File: src/rtl/ul_acc_if.sv
// Handshake/data bundle for ul_acc: operand side, result side and status.
// Build with UL_ACC_PARITY_EN defined to add the registered parity output.
interface ul_acc_if #(
  parameter int WIDTH = 8,
  parameter int CNT_W = 8
);
  logic             in_valid;
  logic             in_ready;
  logic [WIDTH-1:0] a;
  logic [WIDTH-1:0] b;
  logic [1:0]       s;
  logic             use_acc;
  logic             acc_clr;
  logic             out_valid;
  logic             out_ready;
  logic [WIDTH-1:0] out;
  logic             zero;
  logic [CNT_W-1:0] op_count;
  logic             dbg_state;
`ifdef UL_ACC_PARITY_EN
  logic             parity;
`endif

  // Handshake rule on both sides: a transfer happens on a rising edge where
  // valid && ready are both high; valid must not depend on ready.
  modport slave (
    input  in_valid, a, b, s, use_acc, acc_clr, out_ready,
`ifdef UL_ACC_PARITY_EN
    output parity,
`endif
    output in_ready, out_valid, out, zero, op_count, dbg_state
  );

  modport master (
    output in_valid, a, b, s, use_acc, acc_clr, out_ready,
`ifdef UL_ACC_PARITY_EN
    input  parity,
`endif
    input  in_ready, out_valid, out, zero, op_count, dbg_state
  );
endinterface

File: src/rtl/ul_acc.sv
// Registered bitwise logic unit (AND/OR/XOR/NOT) with accumulator operand,
// one-entry output buffer and op counter. Optional parity: UL_ACC_PARITY_EN.
module ul_acc #(
  parameter int WIDTH = 8,
  parameter int CNT_W = 8
) (
  input  logic   clk,
  input  logic   reset,
  ul_acc_if.slave bus
);
  localparam logic [0:0] ST_EMPTY = 1'b0;
  localparam logic [0:0] ST_FULL  = 1'b1;

  logic [0:0]       state_q, state_d;
  logic [WIDTH-1:0] out_q, out_d;
  logic             zero_q, zero_d;
  logic [WIDTH-1:0] acc_q, acc_d;
  logic [CNT_W-1:0] cnt_q, cnt_d;
  logic [WIDTH-1:0] opb;
  logic [WIDTH-1:0] f;
  logic             accept;

  assign bus.in_ready = (state_q == ST_EMPTY) || bus.out_ready;
  assign accept       = bus.in_valid && bus.in_ready;
  assign opb          = bus.use_acc ? acc_q : bus.b;

  always_comb begin
    f = '0;
    case (bus.s)
      2'b00:   f = bus.a & opb;
      2'b01:   f = bus.a | opb;
      2'b10:   f = bus.a ^ opb;
      default: f = ~bus.a;
    endcase
  end

  always_comb begin
    state_d = state_q;
    out_d   = out_q;
    zero_d  = zero_q;
    acc_d   = acc_q;
    cnt_d   = cnt_q;
    if (accept) begin
      state_d = ST_FULL;
      out_d   = f;
      zero_d  = (f == '0);
      acc_d   = f;
      cnt_d   = cnt_q + 1'b1;
    end else begin
      if (state_q == ST_FULL && bus.out_ready) state_d = ST_EMPTY;
      // A same-cycle accept already overwrote acc above, so clear only here.
      if (bus.acc_clr) acc_d = '0;
    end
  end

  always_ff @(posedge clk) begin
    if (reset) begin
      state_q <= ST_EMPTY;
      out_q   <= '0;
      zero_q  <= 1'b0;
      acc_q   <= '0;
      cnt_q   <= '0;
    end else begin
      state_q <= state_d;
      out_q   <= out_d;
      zero_q  <= zero_d;
      acc_q   <= acc_d;
      cnt_q   <= cnt_d;
    end
  end

  assign bus.out_valid = (state_q == ST_FULL);
  assign bus.out       = out_q;
  assign bus.zero      = zero_q;
  assign bus.op_count  = cnt_q;
  assign bus.dbg_state = state_q[0];

`ifdef UL_ACC_PARITY_EN
  logic parity_q;

  always_ff @(posedge clk) begin
    if (reset)       parity_q <= 1'b0;
    else if (accept) parity_q <= ^f;
  end

  assign bus.parity = parity_q;
`endif
endmodule

File: src/flat_wrapper.sv
// flat-port wrapper written by rule: the top's interface ports become plain ports
module ul_acc_flat 
#(
  parameter int WIDTH = 8,
  parameter int CNT_W = 8
)
  (clk, reset, bus_in_valid, bus_a, bus_b, bus_s, bus_use_acc, bus_acc_clr, bus_out_ready, bus_in_ready, bus_out_valid, bus_out, bus_zero, bus_op_count, bus_dbg_state);
  ul_acc_if #(.WIDTH(WIDTH), .CNT_W(CNT_W)) bus_i ();
  input  logic clk;
  input  logic reset;
  input wire logic [$bits(bus_i.in_valid)-1:0] bus_in_valid;
  input wire logic [$bits(bus_i.a)-1:0] bus_a;
  input wire logic [$bits(bus_i.b)-1:0] bus_b;
  input wire logic [$bits(bus_i.s)-1:0] bus_s;
  input wire logic [$bits(bus_i.use_acc)-1:0] bus_use_acc;
  input wire logic [$bits(bus_i.acc_clr)-1:0] bus_acc_clr;
  input wire logic [$bits(bus_i.out_ready)-1:0] bus_out_ready;
  output wire logic [$bits(bus_i.in_ready)-1:0] bus_in_ready;
  output wire logic [$bits(bus_i.out_valid)-1:0] bus_out_valid;
  output wire logic [$bits(bus_i.out)-1:0] bus_out;
  output wire logic [$bits(bus_i.zero)-1:0] bus_zero;
  output wire logic [$bits(bus_i.op_count)-1:0] bus_op_count;
  output wire logic [$bits(bus_i.dbg_state)-1:0] bus_dbg_state;
  assign bus_i.in_valid = bus_in_valid;
  assign bus_i.a = bus_a;
  assign bus_i.b = bus_b;
  assign bus_i.s = bus_s;
  assign bus_i.use_acc = bus_use_acc;
  assign bus_i.acc_clr = bus_acc_clr;
  assign bus_i.out_ready = bus_out_ready;
  assign bus_in_ready = bus_i.in_ready;
  assign bus_out_valid = bus_i.out_valid;
  assign bus_out = bus_i.out;
  assign bus_zero = bus_i.zero;
  assign bus_op_count = bus_i.op_count;
  assign bus_dbg_state = bus_i.dbg_state;
  ul_acc #(.WIDTH(WIDTH), .CNT_W(CNT_W)) u_core (.clk(clk), .reset(reset), .bus(bus_i));
endmodule
File: config.mk
export PLATFORM = ihp-sg13g2
export DESIGN_NAME = ul_acc_flat
export DESIGN_NICKNAME = d
export VERILOG_FILES = /design/src/rtl/ul_acc_if.sv /design/src/rtl/ul_acc.sv /design/src/flat_wrapper.sv
export SDC_FILE = /design/constraint.sdc
export NUM_CORES = 1
export LEC_CHECK = 0
export BUFFER_PORTS_ARGS = -buffer_cell sg13g2_buf_2
export CORE_MARGIN = 35
export CORE_UTILIZATION = 50
export DETAILED_ROUTE_END_ITERATION = 8
export GPL_ROUTABILITY_DRIVEN = 0
export PLACE_DENSITY = 0.76
export SYNTH_ARGS = -nofsm -noshare
export SYNTH_HDL_FRONTEND = slang
export SYNTH_SLANG_ARGS = --single-unit
File: constraint.sdc
create_clock -name clk -period 1.8 [get_ports clk]
set_input_delay 0.27 -clock clk [delete_from_list [all_inputs] [get_ports clk]]
set_output_delay 0.27 -clock clk [all_outputs]
set_load 0.02 [all_outputs]
==> impl_metrics.ini, run 1 <==
[global_routing]
grt_remaining_overflow = 0
grt_max_degree = 9
grtUsageTotal_pct = 3.62
antenna_found_initial = 0
grt_pass1_vias = 1322
grt_pass1_wl_um = 8660

[floorplan]
die-width_um = 145
start_util_pct = 52.2
io_pins = 44
num_rows = 19
die-area_um2 = 21000
coreArea_um2 = 5380
die_h_um = 145
tap_cells = 0

[timing]
setup_viol = 0
post-route-min-period_ns = 1.15
slew_headroom_pct = 89.5
hold_violations = 0
timing.fmax_mhz = 869
period_share_pct = 63.9
tightestPinTransition_ns = 0.262
drv_fanout = 0
setup_tns_ns = 0
worst_clock_skew_ns = 0.00364
report.final.slew_viol_count = 0
rsz0062_at_grt = false

[logic_synthesis]
ys.warnings.count = 1
yosysSeqAreaShare_pct = 45.3
syn_area_um2 = 2810
syn_inst = 179
synth_top_cell_area_share_pct = 45.3
synth_area_leaders = dfrbpq_1 (45%), a21oi_1 (9.0%), nand2_1 (7.0%)
synth_seq_cells = 26
yosys.area.top_type = dfrbpq_1
ys_types = 28
synth.avg_cell_area_um2 = 15.7

[setup_path]
arrival_ns = 1.22
reg2reg_depth = 6
crit_type = input port to register
cp-end-kind = register
r2r_setup_slack_ns = 0.71
worstReg2RegEnd = u_core.bus.op_count[7]
cp-start-kind = input port
worstPathRequired_ns = 1.87
cp_max_fo = 8
crit_start = bus_use_acc
r2r-start = u_core.bus.op_count[0]

[clock_network]
insertion_delay_ns = 0.19
root_buffer = buf_4
htree_levels = 2
cts_setup_buffers = 0
clock_path_buffers = 2
cts.clk_slew.worst_paths_ns = 0.05
ctsResizeCount = 0
cts_sinks = 26
cts_tree = built
hold_buffers = 0
cts_buffers = 5

[min_path]
whs_path_depth = 2
min_to = u_core.acc_q[3]
hold_start = reset
hp-class = input port to register

[final_layout]
n_fill_cell = 309
final_cell_mix = buf_2 (43), a21oi_1 (28), nand2_1 (27)
final_common_cell = buf_2
nNetsFinal = 276
area_growth_pct = 20.5
drive_above_1_share_pct = 22.2
diodes = 0
final_util_pct = 63.0

[route]
drtIter0Drc = 46
wl_um = 5700
via_count = 1317
drc = 0
antenna_left = 0
drtPass1Iterations = 4
via_per_inst = 5.23
wire_per_inst_um = 22.6

[power]
p_leak_nw = 137
peakVddDrop_uv = 3180
power_density_nw_per_um2 = 360

[outcome]
status = completed

[placement]
dp_hpwl_um = 4810
io_buffers = 43

[run]
drv_cap = 0
-- per-stage QoR --
| stage | hold WS [ns] | power, W | std cells | cell area (um2) | worst slack (ns) |
|---|---|---|---|---|---|
| 2_1_floorplan | 0.277 | 0.000951 | 204 | 2990 | 0.680 |
| 3_3_place_gp | 0.282 | 0.000998 | 245 | 3300 | 0.490 |
| 3_5_place_dp | 0.290 | 0.00100 | 245 | 3300 | 0.464 |
| 4_1_cts | 0.227 | 0.00122 | 252 | 3390 | 0.666 |
| 5_1_grt | 0.228 | 0.00126 | 252 | 3390 | 0.567 |
| 6_report | 0.232 | 0.00122 | 252 | 3390 | 0.650 |
-- area by class of cell --
class | count | area, um2 | area share, %
multi-input cells | 135 | 1350 | 39.9
flip-flops and latches | 26 | 1270 | 37.6
clock inverters | 2 | 10.9 | 0.322
repair buffers | 53 | 463 | 13.7
clock buffers | 5 | 72.6 | 2.14
inverters | 5 | 27.2 | 0.804
tie cells | 26 | 189 | 5.57
-- worst max path at each step --
stage	endpoint	slack (ns)	depth (start not counted)
after global placement	u_core.bus.zero	0.49	8
after detailed placement	u_core.bus.zero	0.46	7
after CTS	u_core.bus.zero	0.67	7
after floorplan	u_core.bus.zero	0.68	7
final	u_core.bus.zero	0.65	7
after global routing	u_core.bus.zero	0.57	8
-- where the power goes --
part | internal (W) | switching [W]
sequential | 0.000815 | 0.0000103
clock | 0.000106 | 0.000122
combinational | 0.0000727 | 0.0000920
-- registers in the layout, indices dropped and copies added (netlist names) --
register	cells
u_core.bus.op_count	8
u_core.bus.zero	1
u_core.bus.dbg_state	1
u_core.acc_q	8
u_core.bus.out	8
-- per-layer routing --
metal / part of all wire [%] / GRT usage, % / vias up / wire length, um
Metal5: 0 / 0 / - / 0
Metal4: 1.3 / 0 / 0 / 76
Metal3: 47 / 6.09 / 15 / 2670
Metal2: 52 / 8.63 / 567 / 2960
Metal1: - / - / 735 / -
-- Yosys cell counts --
cell type  instances
buf_1              5
a21oi_2            2
o21ai_1            5
a221oi_1           3
nor4_1             1
mux2_2             4
nand2b_2           1
and4_1             1
tiehi              1
nand3b_1           1
buf_16             1
nor2_1            21
nand3_1            1
inv_1              5
a21oi_1           28
nand2_1           27
or2_1             14
and3_2             1
buf_2              5
a21o_1             1
dfrbpq_1          26
xnor2_1            3
and2_1             6
mux2_1             8
nand4_1            1
nand2b_1           1
buf_8              1
xor2_1             5
-- cells by family after synthesis --
group / count (synthesis) / share of synthesized area, %
compound gates: 39 / 13.7
xor+xnor: 8 / 4.13
buf+inv: 17 / 6.33
flops: 26 / 45.3
mux: 12 / 8.01
other cells: 1 / 0.258
simple gates: 76 / 22.2
-- critical path, stage by stage --
cell and delay [ns]:
buf_2 0.13, mux2_1 0.22, a21oi_2 0.08, a221oi_1 0.12, nor4_1 0.21, nand2_1 0.10, o21ai_1 0.09
Power figures use the tool's default switching activity.
==> inputs of run 2 (changes only) <==
- clock period: 1.8 -> 1.1 ns (I/O delays scaled with it)
==> run 2 against run 1 <==
Critical path depth down 1. Wire length is 9.3% higher. Highest routed layer unchanged. Clock power increased by 62%. Cell count rose by 9.1%. Sequential cell count is the same. Largest power group unchanged. Utilization is 4.3 points higher. Non-clock buffer count increased by 23. Design area grew 6.9%. Worst setup slack worse by 0.63 ns.
==> impl_metrics.ini, run 2 (synthesis gave the netlist of run 1 again) <==
[timing]
slew_headroom_pct = 88.9
whs_ns = 0.129
rsz0062_at_grt = true
hold_violations = 0
setup_viol = 0
timing.fmax_mhz = 930
period_share_pct = 97.8
final.setup.worst_slack_ns = 0.0246
post-route-min-period_ns = 1.08
worst_clock_skew_ns = 0.00284
report.final.slew_viol_count = 0
drv_fanout = 0
tightestPinTransition_ns = 0.277

[route]
drtPass1Iterations = 4
wire_per_inst_um = 22.7
drtIter0Drc = 76
antenna_left = 0
wl_um = 6240
via_count = 1397
via_per_inst = 5.08
drc = 0

[power]
peakVddDrop_uv = 4210
power_density_nw_per_um2 = 564
finalPower_w = 0.00204
p_leak_nw = 125

[placement]
io_buffers = 43
dp_hpwl_um = 5160
placed_area_um2 = 3440
post-place-ws_ns = -0.150

[floorplan]
io_pins = 44
tap_cells = 0
num_rows = 19
start_util_pct = 52.2
die_h_um = 145
die-area_um2 = 21000
die-width_um = 145
coreArea_um2 = 5380

[clock_network]
hold_buffers = 0
root_buffer = buf_4
htree_levels = 2
cts_sinks = 26
cts_buffers = 5
cts_tree = built
insertion_delay_ns = 0.19
cts.clk_slew.worst_paths_ns = 0.05
clock_path_buffers = 2

[setup_path]
cp_max_fo = 3
path_cells = mux2_1 > or2_1 > a221oi_1 > buf_1 > nand2_1 > a21oi_1
arrival_ns = 1.15
crit_type = register to register
worstPathRequired_ns = 1.17
slowest_delay_ns = 0.22
cp_slowest_cell = a221oi_1
cp-end-kind = register
reg2reg_depth = 6
cp-start-kind = register

[final_layout]
final_cell_area_um2 = 3620
drive_above_1_share_pct = 26.5
final_util_pct = 67.3
area_growth_pct = 28.8
nNetsFinal = 299
final_common_cell = buf_2
final_cell_mix = buf_2 (48), nand2_1 (27), buf_1 (27)
regArea_um2 = 1280
multi_input_area_um2 = 1390
diodes = 0
n_fill_cell = 295

[global_routing]
grt_max_degree = 9
grt_pass1_wl_um = 9170
grt_pass1_vias = 1439
grt_remaining_overflow = 0
grtUsageTotal_pct = 3.86
antenna_found_initial = 0

[min_path]
hp-class = input port to register
whs_path_depth = 2

[run]
drv_cap = 0

[outcome]
status = completed
## run 2: cell types whose count changed in the layout (fill, tap and decap cells not counted), sizes merged
cell  delta
buf     +23
## run 2: where the power goes
| part | internal [W] | switching, W | total (W) |
|---|---|---|---|
| registers | 0.00133 | 0.0000160 | 0.00135 |
| clock network | 0.000174 | 0.000199 | 0.000372 |
| logic | 0.000146 | 0.000171 | 0.000316 |
| total | 0.00165 | 0.000385 | 0.00204 |
## run 2: worst paths after layout
path                     startpoint                 to  slack, ns
setup reg to reg    u_core.acc_q[3]  u_core.bus.out[3]       0.02
setup / recovery    u_core.acc_q[3]  u_core.bus.out[3]       0.02
hold / removal                reset  u_core.bus.out[1]       0.13
hold reg to reg   u_core.bus.out[5]  u_core.bus.out[5]       0.30
## run 2: worst max-delay path: cells and delay by family, from the launching register on
kind / cells / cell delay, ns
compound gates: 2 / 0.31
simple gates: 2 / 0.19
mux: 1 / 0.15
flops: 1 / 0.18
buf+inv: 1 / 0.12
## run 2: per-stage QoR
step / TNS (ns) / std cells
after detailed placement: -1.41 / 261
after global placement: -1.04 / 261
final: 0 / 275
after floorplan: 0 / 204
after global routing: -0.103 / 275
after CTS: 0 / 268
## run 2: what timing repair did
action,CTS,global route
endpoints found under the hold margin,0,0
setup buffers,0,7
gates resized for setup,0,12
setup endpoints to repair,0,5
## run 2: per-layer routing
| metal | up-vias | track usage (%) | routed length [um] |
|---|---|---|---|
| Metal5 | - | 0 | 0 |
| Metal1 | 782 | - | - |
| Metal4 | 0 | 0 | 62 |
| Metal3 | 10 | 6.20 | 2790 |
| Metal2 | 605 | 9.61 | 3390 |
## run 2: final cells by class
cell class              instances  share of cell area, %
clock buffers                   5                   2.01
clock inverters                 2                  0.301
inverters                       5                  0.752
multi-input cells             135                   38.3
flip-flops and latches         26                   35.3
tie cells                      26                   5.22
repair buffers                 76                   18.1
==> inputs of run 3 (changes only) <==
- CELL_PAD_IN_SITES_DETAIL_PLACEMENT: not set -> 1
- CELL_PAD_IN_SITES_GLOBAL_PLACEMENT: not set -> 1
- CORE_UTILIZATION: 50 -> 42
- PLACE_DENSITY: 0.76 -> not set
- PLACE_DENSITY_LB_ADDON: not set -> 0.1
- SKIP_LAST_GASP: not set -> 1
==> run 3 against run 2 <==
Register-to-register slack gained 0.04 ns. Design area decreased by 2.9%. Clock skew fell by 0.00062 ns. Worst setup slack better by 0.039 ns. Largest power group unchanged.
==> impl_metrics.ini, run 3 (synthesis gave the netlist of run 1 again) <==
[final_layout]
stdcell_count = 262
area_growth_pct = 25.1
n_fill_cell = 443
diodes = 0
final_cell_mix = buf_2 (46), nand2_1 (26), a21oi_1 (26), tiehi (26), dfrbpq_1 (25)
final_common_cell = buf_2
regArea_um2 = 1280
nNetsFinal = 286
multi_input_area_um2 = 1360
drive_above_1_share_pct = 24.8

[timing]
setup_tns_ns = 0
drv_fanout = 0
post-route-min-period_ns = 1.04
tightestPinTransition_ns = 0.224
hold_violations = 0
final.setup.worst_slack_ns = 0.0631
rsz0062_at_grt = true
setup_viol = 0
worst_clock_skew_ns = 0.00222
whs_ns = 0.138
report.final.slew_viol_count = 0
timing.fmax_mhz = 964
period_share_pct = 94.3
slew_headroom_pct = 91.1

[setup_path]
crit_family = compound AO/OA/AOI/OAI gates
slowest_delay_ns = 0.19
path_cells = mux2_1 > or2_1 > a221oi_1 > buf_1 > nand2_2 > a21oi_2
r2r-start = u_core.acc_q[3]
cp_slowest_cell = dfrbpq_1
cp_num_buf_inv = 1
reg2reg_depth = 6
arrival_ns = 1.11
worstReg2RegEnd = u_core.acc_q[3]
cp_max_fo = 3
r2r_setup_slack_ns = 0.06
cp-start-kind = register
cp-end-kind = register
worstPathRequired_ns = 1.17
crit_type = register to register

[global_routing]
grt_max_degree = 9
grt_pass1_wl_um = 10600
antenna_found_initial = 0
grtUsageTotal_pct = 4.04
grt_pass1_vias = 1542
grt_remaining_overflow = 0

[clock_network]
cts_tree = built
ctsResizeCount = 0
htree_levels = 2
cts_sinks = 26
cts.clk_slew.worst_paths_ns = 0.05
cts_setup_buffers = 0
hold_buffers = 0
cts_buffers = 5
insertion_delay_ns = 0.20
clock_path_buffers = 2
root_buffer = buf_4

[floorplan]
coreArea_um2 = 6170
io_pins = 44
tap_cells = 0
die-area_um2 = 23000
num_rows = 20
die-width_um = 152
die_h_um = 152
start_util_pct = 45.5

[route]
drtPass1Iterations = 4
via_per_inst = 5.32
wl_um = 6830
drc = 0
drtIter0Drc = 110
wl_metal4_um = 57
via_count = 1394
drt-metal2-wl_um = 4210
wire_per_inst_um = 26.1
antenna_left = 0
metal3_length_um = 2560

[power]
power_density_nw_per_um2 = 579
finalPower_w = 0.00203
peakVddDrop_uv = 5480
p_leak_nw = 154

[outcome]
status = completed

[run]
drv_cap = 0

[placement]
io_buffers = 43
post-place-ws_ns = -0.116
dp.cells = 255
dp_hpwl_um = 5840

[min_path]
hp-class = input port to register
min_to = u_core.acc_q[7]
whs_path_depth = 2
hold_start = reset
==> run 3: through the flow <==
stage	instance area, um2	utilization [%]
final	3510	56.9
after global routing	3510	56.9
after CTS	3500	56.7
after detailed placement	3410	55.3
after global placement	3410	55.3
after floorplan	2990	-
==> run 3: routing by layer <==
layer | GRT usage (%) | vias to the layer above | share of wire [%]
Metal3 | 5.82 | 10 | 37
Metal4 | 0 | 0 | 0.83
Metal1 | - | 753 | -
Metal2 | 10.9 | 631 | 62
Metal5 | 0 | - | 0
==> run 3: how the worst max path moves through the flow <==
| stage | startpoint | to | cells after the start |
|---|---|---|---|
| final | u_core.acc_q[3] | u_core.acc_q[3] | 6 |
| after global routing | u_core.acc_q[0] | u_core.bus.zero | 6 |
| after CTS | u_core.bus.op_count[1] | u_core.bus.op_count[7] | 6 |
| after detailed placement | bus_use_acc | u_core.bus.zero | 7 |
| after global placement | bus_use_acc | u_core.bus.zero | 7 |
| after floorplan | u_core.bus.op_count[0] | u_core.bus.op_count[7] | 6 |
==> run 3: final cells by class <==
type	count	area share (%)
inverter	5	0.775
sequential	26	36.3
multi-input combinational	135	38.8
clock inverter	2	0.310
tie	26	5.37
timing repair buffer	63	16.3
clock buffer	5	2.07
==> run 3: report_power, final <==
part | switching, W | internal (W)
sequential | 0.0000165 | 0.00133
combinational | 0.000167 | 0.000135
clock | 0.000208 | 0.000174
==> run 3: worst reg2reg max path: cells and delay by family (launching register included) <==
kind	cells	stage delay, ns
muxes	1	0.16
AOI/OAI and AO/OA	2	0.26
DFF	1	0.19
and+or+nand+nor	2	0.19
buffers and inverters	1	0.12
